<file path="src/rtl/line_anim_pkg.sv">
// rtl/line_anim_pkg.sv - shared types and endpoint arithmetic for line_animator_multi
// Contents:
//   state_t     : sequencer state (S_LOAD, S_RUN, S_WAIT)
//   phase_t     : current pass over the lines (PH_DRAW, PH_ERASE)
//   line_coord  : one endpoint coordinate for line i at step s, in 32 bits;
//                 callers truncate the result to their coordinate width.
package line_anim_pkg;

    typedef enum logic [1:0] {
        S_LOAD = 2'd0,
        S_RUN  = 2'd1,
        S_WAIT = 2'd2
    } state_t;

    typedef enum logic {
        PH_DRAW  = 1'b0,
        PH_ERASE = 1'b1
    } phase_t;

    // base + i*space + s*delta + len, wrapping modulo 2^32.
    // Truncating the result to COORD_W bits gives the same value as doing
    // the whole sum modulo 2^COORD_W.
    function automatic logic [31:0] line_coord(
        input logic [31:0] i,
        input logic [31:0] s,
        input logic [31:0] base,
        input logic [31:0] space,
        input logic [31:0] delta,
        input logic [31:0] len
    );
        return base + i * space + s * delta + len;
    endfunction

endpackage

</file>
<file path="src/rtl/line_animator_multi_line_drawer.sv">
// rtl/line_animator_multi_line_drawer.sv - Bresenham line walker, one pixel per clock
// Ports:
//   clk              : clock
//   reset            : synchronous, active-high; loads the endpoints and
//                      restarts the walk at (x0, y0)
//   x0, y0, x1, y1   : line endpoints, sampled while reset is high
//   x, y             : current pixel
//   finished         : high while the current pixel is the endpoint (x1, y1);
//                      the walker holds there until the next reset
module line_drawer #(
    parameter int COORD_W = 11
) (
    input  logic               clk,
    input  logic               reset,
    input  logic [COORD_W-1:0] x0,
    input  logic [COORD_W-1:0] y0,
    input  logic [COORD_W-1:0] x1,
    input  logic [COORD_W-1:0] y1,
    output logic [COORD_W-1:0] x,
    output logic [COORD_W-1:0] y,
    output logic               finished
);

    // The error term stays within +/-2^(COORD_W+1); doubling it needs one
    // more bit, and one more bit keeps the sign.
    localparam int EW = COORD_W + 4;

    logic [COORD_W-1:0]   x_q, y_q, x1_q, y1_q;
    logic signed [EW-1:0] err_q, dx_q, dy_q;
    logic                 sx_neg_q, sy_neg_q;

    logic [COORD_W-1:0]   adx, ady;
    logic signed [EW-1:0] dx_in, dy_in, e2, err_d;
    logic                 step_x, step_y;
    logic [COORD_W-1:0]   x_d, y_d;

    assign adx   = (x1 >= x0) ? (x1 - x0) : (x0 - x1);
    assign ady   = (y1 >= y0) ? (y1 - y0) : (y0 - y1);
    assign dx_in = $signed({4'b0000, adx});
    assign dy_in = -$signed({4'b0000, ady});

    assign finished = (x_q == x1_q) && (y_q == y1_q);

    always_comb begin
        e2     = err_q <<< 1;
        step_x = (e2 >= dy_q);
        step_y = (e2 <= dx_q);
        err_d  = err_q;
        x_d    = x_q;
        y_d    = y_q;
        if (step_x) begin
            err_d = err_d + dy_q;
            x_d   = sx_neg_q ? (x_q - COORD_W'(1)) : (x_q + COORD_W'(1));
        end
        if (step_y) begin
            err_d = err_d + dx_q;
            y_d   = sy_neg_q ? (y_q - COORD_W'(1)) : (y_q + COORD_W'(1));
        end
    end

    always_ff @(posedge clk) begin
        if (reset) begin
            x_q      <= x0;
            y_q      <= y0;
            x1_q     <= x1;
            y1_q     <= y1;
            dx_q     <= dx_in;
            dy_q     <= dy_in;
            err_q    <= dx_in + dy_in;
            sx_neg_q <= (x1 < x0);
            sy_neg_q <= (y1 < y0);
        end else if (!finished) begin
            x_q   <= x_d;
            y_q   <= y_d;
            err_q <= err_d;
        end
    end

    assign x = x_q;
    assign y = y_q;

endmodule

</file>
<file path="src/rtl/line_animator_multi.sv">
// rtl/line_animator_multi.sv - animates NUM_LINES parallel segments through one line_drawer
// Ports:
//   clk          : clock
//   reset_n      : synchronous, active-low reset
//   update_event : one-cycle request to advance one step (queued when busy)
//   enable       : low holds the block in S_WAIT; a queued update is kept
//   x, y         : pixel coordinate, 0 when pixel_valid is low
//   pixel_color  : 1 draw, 0 erase
//   pixel_valid  : framebuffer write strobe
//   frame_done   : one-cycle pulse when every line has been drawn at a step
//   step         : current animation step
module line_animator_multi
    import line_anim_pkg::*;
#(
    parameter int COORD_W   = 11,
    parameter int NUM_LINES = 2,
    parameter int STEPS     = 128,
    parameter int DX        = 1,
    parameter int DY        = 1,
    parameter int LEN_X     = 10,
    parameter int LEN_Y     = 15,
    parameter int SPACE_X   = 0,
    parameter int SPACE_Y   = 20,
    parameter int BASE_X    = 0,
    parameter int BASE_Y    = 0
) (
    input  logic                     clk,
    input  logic                     reset_n,
    input  logic                     update_event,
    input  logic                     enable,
    output logic [COORD_W-1:0]       x,
    output logic [COORD_W-1:0]       y,
    output logic                     pixel_color,
    output logic                     pixel_valid,
    output logic                     frame_done,
    output logic [$clog2(STEPS)-1:0] step
);

    localparam int STEP_W = $clog2(STEPS);
    localparam int IDX_W  = (NUM_LINES > 1) ? $clog2(NUM_LINES) : 1;

    state_t             state_q, state_d;
    phase_t             phase_q, phase_d;
    logic [IDX_W-1:0]   idx_q, idx_d;
    logic [STEP_W-1:0]  step_q, step_d;
    logic               pending_q, pending_d;

    logic               run_valid, run_color, run_done;
    logic               accept;

    logic [COORD_W-1:0] lx0, ly0, lx1, ly1;
    logic [COORD_W-1:0] dr_x, dr_y;
    logic               dr_finished;
    logic               dr_reset;

    // Endpoints of line idx at the current step; they only change while the
    // drawer is being loaded, so they are stable for the whole walk.
    assign lx0 = COORD_W'(line_coord(32'(idx_q), 32'(step_q), BASE_X, SPACE_X, DX, 0));
    assign ly0 = COORD_W'(line_coord(32'(idx_q), 32'(step_q), BASE_Y, SPACE_Y, DY, 0));
    assign lx1 = COORD_W'(line_coord(32'(idx_q), 32'(step_q), BASE_X, SPACE_X, DX, LEN_X));
    assign ly1 = COORD_W'(line_coord(32'(idx_q), 32'(step_q), BASE_Y, SPACE_Y, DY, LEN_Y));

    assign dr_reset = ~reset_n | (state_q == S_LOAD);

    line_drawer #(
        .COORD_W (COORD_W)
    ) u_drawer (
        .clk      (clk),
        .reset    (dr_reset),
        .x0       (lx0),
        .y0       (ly0),
        .x1       (lx1),
        .y1       (ly1),
        .x        (dr_x),
        .y        (dr_y),
        .finished (dr_finished)
    );

    assign accept = (state_q == S_WAIT) && (update_event || pending_q) && enable;

    // An acceptance swallows a pulse arriving in the same cycle; any other
    // pulse, including one in the frame_done cycle, is remembered.
    assign pending_d = accept ? 1'b0 : (pending_q | update_event);

    always_comb begin
        state_d   = state_q;
        phase_d   = phase_q;
        idx_d     = idx_q;
        step_d    = step_q;
        run_valid = 1'b0;
        run_color = 1'b0;
        run_done  = 1'b0;
        case (state_q)
            S_LOAD: begin
                state_d = S_RUN;
            end
            S_RUN: begin
                run_valid = 1'b1;
                run_color = (phase_q == PH_DRAW);
                if (dr_finished) begin
                    if (idx_q != IDX_W'(NUM_LINES - 1)) begin
                        idx_d   = idx_q + IDX_W'(1);
                        state_d = S_LOAD;
                    end else if (phase_q == PH_ERASE) begin
                        // The erase pass ran at the old step; only now move on.
                        idx_d   = '0;
                        phase_d = PH_DRAW;
                        step_d  = (step_q == STEP_W'(STEPS - 1)) ? '0 : step_q + STEP_W'(1);
                        state_d = S_LOAD;
                    end else begin
                        run_done = 1'b1;
                        state_d  = S_WAIT;
                    end
                end
            end
            S_WAIT: begin
                if (accept) begin
                    idx_d   = '0;
                    phase_d = PH_ERASE;
                    state_d = S_LOAD;
                end
            end
            default: begin
                state_d = S_LOAD;
            end
        endcase
    end

    always_ff @(posedge clk) begin
        if (!reset_n) begin
            state_q   <= S_LOAD;
            phase_q   <= PH_DRAW;
            idx_q     <= '0;
            step_q    <= '0;
            pending_q <= 1'b0;
        end else begin
            state_q   <= state_d;
            phase_q   <= phase_d;
            idx_q     <= idx_d;
            step_q    <= step_d;
            pending_q <= pending_d;
        end
    end

    // Outputs are masked by reset_n so they read 0 while reset is held,
    // even before the first clock edge has loaded the state registers.
    assign pixel_valid = run_valid & reset_n;
    assign pixel_color = run_color & reset_n;
    assign frame_done  = run_done & reset_n;
    assign x           = pixel_valid ? dr_x : '0;
    assign y           = pixel_valid ? dr_y : '0;
    assign step        = reset_n ? step_q : '0;

endmodule

</file>
<file path="config.mk">
export PLATFORM = ihp-sg13g2
export DESIGN_NAME = line_animator_multi
export DESIGN_NICKNAME = d
export VERILOG_FILES = /design/src/rtl/line_anim_pkg.sv /design/src/rtl/line_animator_multi_line_drawer.sv /design/src/rtl/line_animator_multi.sv
export SDC_FILE = /design/constraint.sdc
export NUM_CORES = 1
export LEC_CHECK = 0
export BUFFER_PORTS_ARGS = -buffer_cell sg13g2_buf_2
export CORE_MARGIN = 30
export CORE_UTILIZATION = 55
export CTS_BUF_LIST = sg13g2_buf_4
export DETAILED_ROUTE_END_ITERATION = 6
export GPL_ROUTABILITY_DRIVEN = 0
export HOLD_SLACK_MARGIN = 0.06
export PLACE_DENSITY_LB_ADDON = 0.08
export SLEW_MARGIN = 10
export SYNTH_ARGS = -nofsm -noshare
export SYNTH_HDL_FRONTEND = slang
export SYNTH_HIERARCHICAL = 1
export SYNTH_SLANG_ARGS = --single-unit
export TNS_END_PERCENT = 20
</file>
<file path="constraint.sdc">
create_clock -name clk -period 3.3 [get_ports clk]
set_input_delay 0.66 -clock clk [delete_from_list [all_inputs] [get_ports clk]]
set_output_delay 0.66 -clock clk [all_outputs]
set_load 0.05 [all_outputs]
</file>
; Word-level counts from Yosys, hierarchy flattened
; Cells that the tools add are included.
[op_classes]
add_sub_neg = 17
multipliers = 1
magnitude_cmp = 6
eq_ne = 9
muxes = 37
bitwise = 8
reduce_logical = 16
[op_table]
columns = operator, n
row1 = $mux 11, 9
row2 = $mux 15, 4
row3 = $mux 7, 5
row4 = $add 11x1->11 const B, 2
row5 = $eq 11x11->1, 2
row6 = $sub 11x1->11 const B, 2
row7 = $add 12x15->15, 1
row8 = $add 15x12->15, 1
row9 = $add 15x15->15, 1
row10 = $ge 15x15->1, 1
row11 = $le 15x12->1, 1
row12 = $neg 11->15, 1
row13 = $mux 1, 12
row14 = $sub 8x9->10, 1
row15 = $sub 9x8->10, 1
row16 = $add 8x4->9 const B, 1
row17 = $ge 9x8->1, 1
row18 = $lt 9x8->1, 1
row19 = $sub 7x8->9, 1
row20 = $sub 8x7->9, 1
row21 = $add 6x7->8, 1
row22 = $add 7x4->8 const B, 1
row23 = $ge 8x7->1, 1
row24 = $lt 8x7->1, 1
row25 = other kinds (22), 41
[totals]
ff_bits = 99
input_bits = 4
word_cells = 109

; Longest topological paths before layout
; Gate-level depths: netlist of the first run.
[depth]
ltp_word = 8
mapped_depth = 24

; By module
; Netlist of the first run, hierarchy kept.
[modules_own_cells]
columns = mod, n_inst, cells_per_inst, area_per_inst_um2, seq_area_each_um2
row1 = line_drawer, 1, 1291, 16060.3, 4066.1
row2 = line_animator_multi, 1, 145, 1903.3, 587.9

; Worst setup path before layout of the first run
; Ideal clock, no wire load.
[synth_path]
kind = register to register
start = register step_q[1]
end = register u_drawer.err_q[8]
setup_ps = 119
arrival_time_ps = 2927
t_required_ps = 3181
slack_ps = 254
stages_incl_launch_ff = 24
n_path_buf = 4
cell_sequence = dfrbpq_1 buf_8 nor2_1 or2_1 nor2b_1 xnor2_1 buf_1 xnor2_1 nand2_1 a221oi_1 o21ai_1 buf_1 nand2_1 mux2_1 xnor2_1 o21ai_1 and3_1 buf_1 o21ai_1 nand3_1 o21ai_1 nand3_1 and4_1 or2_1
[synth_via]
elab_chain_cells = 7
word_cells_on_any_way = 14
[synth_lines]
columns = item, line
row1 = "start, declared", line_animator_multi.sv:45  ; logic [STEP_W-1:0] step_q, step_d;
row2 = "start signal, assigned", line_animator_multi.sv:140  ; step_q <= step_d;
row3 = $add 6x7->8 *, line_anim_pkg.sv:31  ; return base + i * space + s * delta + len;
row4 = $add 8x4->9 *, line_anim_pkg.sv:31
row5 = via ly1[5], line_animator_multi.sv:51  ; logic [COORD_W-1:0] lx0, ly0, lx1, ly1;
row6 = $sub 8x9->10 (tied with other cells), line_animator_multi_line_drawer.sv:38  ; assign ady = (y1 >= y0) ? (y1 - y0) : (y0 - y1);
row7 = $mux 11 *, line_animator_multi_line_drawer.sv:38
row8 = $neg 11->15 *, line_animator_multi_line_drawer.sv:40  ; assign dy_in = -$signed({4'b0000, ady});
row9 = $add 12x15->15 *, line_animator_multi_line_drawer.sv:69  ; err_q <= dx_in + dy_in;
row10 = $mux 15 *, line_animator_multi_line_drawer.sv:62  ; if (reset) begin
row11 = "end signal, assigned", line_animator_multi_line_drawer.sv:69
row12 = "end signal, assigned", line_animator_multi_line_drawer.sv:75  ; err_q <= err_d;
row13 = "end, declared", line_animator_multi_line_drawer.sv:29  ; logic signed [EW-1:0] err_q, dx_q, dy_q;
; Mark *: on every way through the listed nets, which the timed path passes. The rest lies on a longest branch.
; A chain may end at the register's enable or synchronous reset.

; Worst setup path in the final report of the first run
[layout_path]
start = register step_q[3]
end = register u_drawer.err_q[10]
[layout_via]
elab_chain_cells = 7
word_cells_on_any_way = 14
[layout_lines]
columns = item, line
row1 = $add 6x7->8 *, line_anim_pkg.sv:31
row2 = via ly0[6], line_animator_multi.sv:51
row3 = $add 8x4->9, line_anim_pkg.sv:31
row4 = $sub 8x9->10 (tied with other cells), line_animator_multi_line_drawer.sv:38
row5 = $mux 11 *, line_animator_multi_line_drawer.sv:38
row6 = $neg 11->15 *, line_animator_multi_line_drawer.sv:40
row7 = $add 12x15->15 *, line_animator_multi_line_drawer.sv:69
row8 = $mux 15 *, line_animator_multi_line_drawer.sv:62
; Marks and branches as above.

==> flow_metrics.env, run 1 <==
export IMPL_port_buffers=35
export IMPL_grt_pass1_vias=9787
export IMPL_worst_pin_slew_ns=0.6811
export IMPL_pwr_share_comb_pct=52.4
export IMPL_synth_cell_types=37
export IMPL_cts_root_buf="buf_4"
export IMPL_worstSetupEndpoint="u_drawer/err_q[10]$_DFFE_PP_"
export IMPL_num_vias=10100
export IMPL_dr_pass1_iters=4
export IMPL_drive_gt1_share_pct=6.377
export IMPL_layout_common_cells="o21ai_1 (149), buf_1 (141), nor2_1 (137)"
export IMPL_grt_max_degree=17
export IMPL_cp_slowest_cell="dfrbpq_2"
export IMPL_path_class="reg -> reg"
export IMPL_crit_path_start="step_q[3]$_SDFFE_PN0P_"
export IMPL_pin_count=36
export IMPL_clock_power_share_pct=9.1
export IMPL_finalCritPeriodShare_pct=93.85
export IMPL_outcome="finished with violations"
export IMPL_reg2reg_slack_ns=0.20
export IMPL_final_antenna_net_count=0
export IMPL_worst_r2r_endpoint="u_drawer/err_q[10]$_DFFE_PP_"
export IMPL_final_cell_count_no_fill=1678
export IMPL_ys_seq_elements=95
export IMPL_drv_fanout=1
export IMPL_clock_latency_ns=0.31
export IMPL_cts_buffer_depth=2
export IMPL_drv_slew=0
export IMPL_initial_utilization_pct=56.03
export IMPL_violations="fanout limit"
export IMPL_reg2reg_from="step_q[3]$_SDFFE_PN0P_"
export IMPL_tritoncts="built"
export IMPL_die_w_um=240.7
export IMPL_seqPwrFrac_pct=38.4
export IMPL_critPathCaptureType="flop"
export IMPL_cp_start_kind="flop"
export IMPL_htreeDepth=4
export IMPL_cts_sinks=95
export IMPL_fin_crit_ns=3.097
export IMPL_cp_depth=24
export IMPL_ys_warn_count=4
export IMPL_arrival_ns=3.28
export IMPL_rows=47
export IMPL_drtIter0Drc=607
export IMPL_cpPeakStageDelay_ns=0.24
export IMPL_n_tap_cell=0
export IMPL_peakVddDrop_v=0.006109
export IMPL_total_leakage_power_uw=0.8270
export IMPL_setup_violations=0
export IMPL_grt_usage_pct=8.954
export IMPL_dp_hpwl_um=32030
export IMPL_max_freq_mhz=322.9
export IMPL_grt_overflow_total=0
export IMPL_holdWs_ns=0.3079
export IMPL_path_cells="buf_1, a21oi_1, nor2b_2, nand2_1, xnor2_1, buf_2, nor2b_1, nor2_1, nand2_1, a221oi_1, o21ai_1, nand2_1, buf_2, mux2_1, xnor2_1, o21ai_1, and3_1, o21ai_1, nand3_1, o21ai_1, buf_2, and2_1, nor4_1, nor3_1"
export IMPL_drv_cap=0
export IMPL_critPathRequiredTime_ns=3.48
export IMPL_crit_top_cell="o21ai_1"
export IMPL_hold_buffers=0
export IMPL_min_path_type="reg -> reg"
export IMPL_die_area_sq_um=57950
export IMPL_final_common_cell="o21ai_1"
export IMPL_area_growth_pct=10.16
export IMPL_viasPerCell=6.021
export IMPL_avgSynthCellArea_sq_um=12.51
export IMPL_wl_um=39420
export IMPL_placed_cells=1619
export IMPL_clkTransAtPathRegs_ns=0.06
export IMPL_grt_pass1_wl_um=62030
export IMPL_cp_max_fo=8
export IMPL_p_sw_share_pct=39.43
export IMPL_seq_area_frac_synth_pct=25.91
export IMPL_path_buf_inv=4
export IMPL_nNetsFinal=1683
export IMPL_power_density_nw_per_um2=255.5
export IMPL_finalClockSkew_ns=0.01556
export IMPL_n_antenna_cell=0
export IMPL_synth_cells=1436
export IMPL_synthesis_area_sq_um=17960
export IMPL_ff2ff_path_depth=24
export IMPL_slew_limit_headroom_pct=72.84
export IMPL_die_h_um=240.7
export IMPL_final_core_util_pct=61.72
export IMPL_antenna_found_initial=0
export IMPL_cp_top_family="simple AND/OR/NAND/NOR gates"
export IMPL_drc=0
export IMPL_finalHoldViolations=0
export IMPL_cts_made_buffers=17
export IMPL_fp_coreArea_sq_um=32060
export IMPL_intPower_uw=3062
export IMPL_switchingPower_uw=1994
export IMPL_avgRoutedWirePerCell_um=23.49
-- registers in the layout (all words and copies together), names as in the netlist, 2 cells and up --
register / count
u_drawer/y1_q: 11
u_drawer/x: 11
u_drawer/err_q: 14
u_drawer/dy_q: 12
u_drawer/y: 11
u_drawer/x1_q: 11
state_q: 2
u_drawer/dx_q: 11
step_q: 7
-- cells in the mapped netlist, drive strengths merged --
| cell type | number | area, sq um |
|---|---|---|
| buf | 114 | 1065 |
| inv | 75 | 415.5 |
| nor2b | 44 | 399.2 |
| mux2 | 47 | 852.8 |
| or2 | 25 | 226.8 |
| a221oi | 27 | 391.9 |
| xnor2 | 96 | 1393 |
| nand4 | 29 | 315.7 |
| tiehi | 2 | 14.52 |
| or3 | 15 | 190.5 |
| a21oi | 110 | 1009 |
| and2 | 48 | 435.5 |
| o21ai | 149 | 1352 |
| nand3b | 8 | 101.6 |
| nand2b | 49 | 444.5 |
| a21o | 18 | 228.6 |
| a22oi | 20 | 217.0 |
| nand2 | 130 | 943.5 |
| or4 | 8 | 116.1 |
| dfrbpq | 95 | 4654 |
| nor2 | 139 | 1012 |
| xor2 | 58 | 841.9 |
| nor3 | 41 | 386.5 |
| tielo | 1 | 7.258 |
| and3 | 11 | 139.7 |
| nand3 | 44 | 399.2 |
| and4 | 8 | 116.1 |
| nor4 | 25 | 293.9 |
-- area by class of cell --
cell class | instances | area, sq um
Inverter | 75 | 415.5
Fill cell | 1874 | 12270
Sequential cell | 95 | 4668
Multi-Input combinational cell | 1149 | 11880
Timing Repair Buffer | 197 | 1531
Clock buffer | 17 | 246.8
Clock inverter | 1 | 5.443
Tie cell | 144 | 1045
-- power groups by stage --
stage	registers [uW]	logic (uW)	clock network [uW]
final	1940	2650	462
after global routing	1960	2950	518
after CTS	1930	2530	475
after detailed placement	1960	2510	0
after global placement	1950	2480	0
after floorplan	1810	2210	0
-- worst min path at each step --
stage | from | endpoint | slack [ns] | depth (start not counted)
global route | state_q[1]$_SDFFE_PN0P_ | state_q[0]$_SDFFE_PN0P_ | 0.32 | 1
CTS | state_q[1]$_SDFFE_PN0P_ | state_q[0]$_SDFFE_PN0P_ | 0.31 | 1
finish | u_drawer/dx_q[0]$_DFFE_PP_ | u_drawer/dx_q[0]$_DFFE_PP_ | 0.31 | 2
detailed placement | state_q[1]$_SDFFE_PN0P_ | state_q[0]$_SDFFE_PN0P_ | 0.29 | 1
global placement | state_q[1]$_SDFFE_PN0P_ | state_q[0]$_SDFFE_PN0P_ | 0.29 | 1
floorplan | state_q[1]$_SDFFE_PN0P_ | state_q[0]$_SDFFE_PN0P_ | 0.27 | 1
-- per-layer routing --
layer,wire [um],up-vias,track usage [%]
Metal1,-,5291,-
Metal2,19390,4557,20.54
Metal3,18810,255,15.72
Metal4,1215,0,0.01497
Metal5,0,-,0
-- repair_timing --
action | 4_1_cts | 5_1_grt
gates resized for setup | 0 | 31
setup buffers | 0 | 41
setup endpoints to repair | 0 | 10
-- metrics by stage --
step	total power, uW	TNS, ns	setup slack, ns	area (sq um)
2_1_floorplan	4021	0	0.2537	18990
3_3_place_gp	4432	0	0.1887	19120
3_5_place_dp	4468	0	0.04571	19120
4_1_cts	4942	0	0.03021	19370
5_1_grt	5429	-0.04328	-0.02440	19790
6_report	5057	0	0.2029	19790
-- worst reg2reg max path, stage delays in order (launching register included) --
cell and delay (ns):
dfrbpq_2 0.24, buf_1 0.13, a21oi_1 0.10, nor2b_2 0.09
nand2_1 0.09, xnor2_1 0.16, buf_2 0.13, nor2b_1 0.05
nor2_1 0.10, nand2_1 0.07, a221oi_1 0.14, o21ai_1 0.11
nand2_1 0.10, buf_2 0.12, mux2_1 0.18, xnor2_1 0.17
o21ai_1 0.08, and3_1 0.13, o21ai_1 0.13, nand3_1 0.14
o21ai_1 0.15, buf_2 0.13, and2_1 0.10, nor4_1 0.05
nor3_1 0.10
-- logic make-up after synthesis --
family                    share of synthesized area [%]
muxes                                             4.747
xor gates and xnor gates                          12.44
and+or+nand+nor                                   30.74
other                                            0.1212
DFF                                               25.91
AOI/OAI and AO/OA                                 17.80
buffers and inverters                             8.242
(Power assumes the default switching activity.)
==> run 2: changes to the inputs <==
CELL_PAD_IN_SITES_DETAIL_PLACEMENT = 1   (was not set)
CELL_PAD_IN_SITES_GLOBAL_PLACEMENT = 2   (was not set)
CORE_UTILIZATION = 41   (was 55)
CTS_BUF_LIST = sg13g2_buf_16   (was sg13g2_buf_4)
==> run 2 against run 1 <==
Net effect:
- combinational power is 9.1% higher
- sequential share of layout area is 1.1 points lower
- the flow still finishes with violations (fanout limit)
- highest routed layer is now Metal5
- clock skew is 0.015 ns higher
- critical path type unchanged
==> flow_metrics.env, run 2 (synthesis gave the netlist of run 1 again) <==
export IMPL_outcome="finished with violations"
export IMPL_violations="fanout limit"
export IMPL_post_place_ws_ns=-0.07307
export IMPL_port_buffers=35
export IMPL_clkTransAtPathRegs_ns=0.03
export IMPL_grt_max_degree=17
export IMPL_drv_slew=0
export IMPL_clock_latency_ns=0.24
export IMPL_final_antenna_net_count=0
export IMPL_total_leakage_power_uw=1.321
export IMPL_rsz0062_at_grt="true"
export IMPL_min_from="state_q[1]$_SDFFE_PN0P_"
export IMPL_cp_slowest_cell="dfrbpq_1"
export IMPL_placed_cells=1673
export IMPL_power_density_nw_per_um2=287.3
export IMPL_critPathCaptureType="flop"
export IMPL_seqPwrFrac_pct=32.7
export IMPL_finalCritPeriodShare_pct=95.42
export IMPL_arrival_ns=3.26
export IMPL_n_tap_cell=0
export IMPL_grt_usage_pct=8.408
export IMPL_largest_reg_flops=14
export IMPL_antenna_found_initial=0
export IMPL_hold_path_end="state_q[0]$_SDFFE_PN0P_"
export IMPL_dp_hpwl_um=38710
export IMPL_fin_crit_ns=3.149
export IMPL_worst_r2r_endpoint="u_drawer/err_q[13]$_DFFE_PP_"
export IMPL_final_common_cell="buf_1"
export IMPL_finalInstanceArea_sq_um=20710
export IMPL_cpPeakStageDelay_ns=0.25
export IMPL_reg2reg_slack_ns=0.15
export IMPL_finalHoldViolations=0
export IMPL_grt_pass1_wl_um=71340
export IMPL_wl_metal3_um=18600
export IMPL_drv_fanout=1
export IMPL_area_growth_pct=15.28
export IMPL_nNetsFinal=1735
export IMPL_cts_root_buf="buf_16"
export IMPL_path_class="reg -> reg"
export IMPL_cp_start_kind="flop"
export IMPL_setup_violations=0
export IMPL_clock_power_share_pct=18.7
export IMPL_drc=0
export IMPL_viasPerCell=5.990
export IMPL_drive_gt1_share_pct=6.185
export IMPL_initial_utilization_pct=41.38
export IMPL_dr_pass1_iters=5
export IMPL_ff2ff_path_depth=22
export IMPL_placed_area_sq_um=19560
export IMPL_n_antenna_cell=0
export IMPL_intPower_uw=3743
export IMPL_final_core_util_pct=47.71
export IMPL_holdPathStages=1
export IMPL_tritoncts="built"
export IMPL_holdWs_ns=0.2951
export IMPL_avgRoutedWirePerCell_um=26.82
export IMPL_path_cells="buf_1, xnor2_1, xnor2_1, inv_1, a221oi_1, o21ai_1, a221oi_1, o21ai_1, nand2_1, buf_1, buf_1, a22oi_1, a21o_1, a21oi_1, nand2b_2, nor2_1, o21ai_1, nor2b_1, a221oi_1, buf_2, buf_1, o21ai_1"
export IMPL_cp_top_family="compound AO/OA/AOI/OAI gates"
export IMPL_pwr_share_comb_pct=48.6
export IMPL_wl_um=46400
export IMPL_rows=55
export IMPL_min_path_type="reg -> reg"
export IMPL_reg2reg_from="step_q[2]$_SDFFE_PN0P_"
export IMPL_regMostFlops="u_drawer/err_q"
export IMPL_finalWorstSetupSlack_ns=0.1510
export IMPL_p_sw_share_pct=37.07
export IMPL_num_vias=10360
export IMPL_path_buf_inv=6
export IMPL_finalClockSkew_ns=0.03055
export IMPL_slew_limit_headroom_pct=79.66
export IMPL_final_cell_count_no_fill=1730
export IMPL_wl_metal4_um=1765
export IMPL_fp_coreArea_sq_um=43410
export IMPL_grt_overflow_total=0
export IMPL_layout_common_cells="buf_1 (189), o21ai_1 (149), nor2_1 (136)"
export IMPL_worst_pin_slew_ns=0.5100
export IMPL_reg_largest_list="u_drawer/err_q: 14 flops, u_drawer/dy_q: 12 flops"
export IMPL_die_area_sq_um=72530
export IMPL_switchingPower_uw=2206
export IMPL_cp_max_fo=7
export IMPL_die_w_um=269.3
export IMPL_cts_sinks=95
export IMPL_pin_count=36
export IMPL_cts_made_buffers=17
export IMPL_max_freq_mhz=317.6
export IMPL_htreeDepth=4
export IMPL_critPathRequiredTime_ns=3.41
export IMPL_cts_buffer_depth=2
export IMPL_peakVddDrop_v=0.01047
export IMPL_drv_cap=0
export IMPL_grt_pass1_vias=10680
export IMPL_hold_buffers=0
export IMPL_drtIter0Drc=569
export IMPL_die_h_um=269.3
export IMPL_wl_metal2_um=26020
## run 2: cell types whose count changed in the layout (fill, tap and decap cells not counted), moves of 2 or more
| cell | previous run | this run |
|---|---|---|
| dfrbpq_1 | 87 | 89 |
| buf_1 | 141 | 189 |
| dfrbpq_2 | 8 | 6 |
| buf_4 | 17 | 2 |
| buf_16 | 0 | 17 |
## run 2: worst max-delay path by stage
stage | start | endpoint | slack, ns | depth (start not counted)
3_5_place_dp | step_q[2]$_SDFFE_PN0P_ | u_drawer/err_q[12]$_DFFE_PP_ | -0.07 | 21
4_1_cts | step_q[2]$_SDFFE_PN0P_ | u_drawer/err_q[13]$_DFFE_PP_ | 0.02 | 23
5_1_grt | step_q[2]$_SDFFE_PN0P_ | u_drawer/err_q[13]$_DFFE_PP_ | -0.04 | 22
3_3_place_gp | step_q[2]$_SDFFE_PN0P_ | u_drawer/err_q[12]$_DFFE_PP_ | 0.05 | 21
2_1_floorplan | step_q[1]$_SDFFE_PN0P_ | u_drawer/err_q[8]$_DFFE_PP_ | 0.25 | 23
6_report | step_q[2]$_SDFFE_PN0P_ | u_drawer/err_q[13]$_DFFE_PP_ | 0.15 | 22
## run 2: layer usage
layer / GRT usage, % / part of all wire, %
Metal5: 0 / 0.0086
Metal3: 12.19 / 40
Metal4: 0.2852 / 3.8
Metal2: 22.27 / 56
## run 2: area by class of cell
cell class | instances | area (sq um)
inverters | 75 | 415.5
repair buffers | 249 | 1941
clock buffers | 17 | 771.1
clock inverters | 1 | 5.443
multi-input cells | 1149 | 11870
flip-flops and latches | 95 | 4665
fillers | 3349 | 22700
tie cells | 144 | 1045
## run 2: what timing repair did
item / 4_1_cts / 5_1_grt
setup buffers: 2 / 37
resized for setup: 0 / 23
hold endpoints to repair: 0 / 0
pin swaps: 1 / 28
setup endpoints to repair: 1 / 8
## run 2: per-stage QoR
step                TNS (ns)  power, uW
floorplan                  0       4021
global placement           0       4710
detailed placement  -0.08336       4748
CTS                        0       5897
global route         -0.1041       6360
finish                     0       5950
## run 2: power by group through the flow
stage | clock network [uW] | logic, uW | registers (uW)
after floorplan | 0 | 2210 | 1810
after global placement | 0 | 2750 | 1960
after detailed placement | 0 | 2790 | 1960
after CTS | 1140 | 2820 | 1940
after global routing | 1180 | 3210 | 1970
final | 1110 | 2890 | 1950
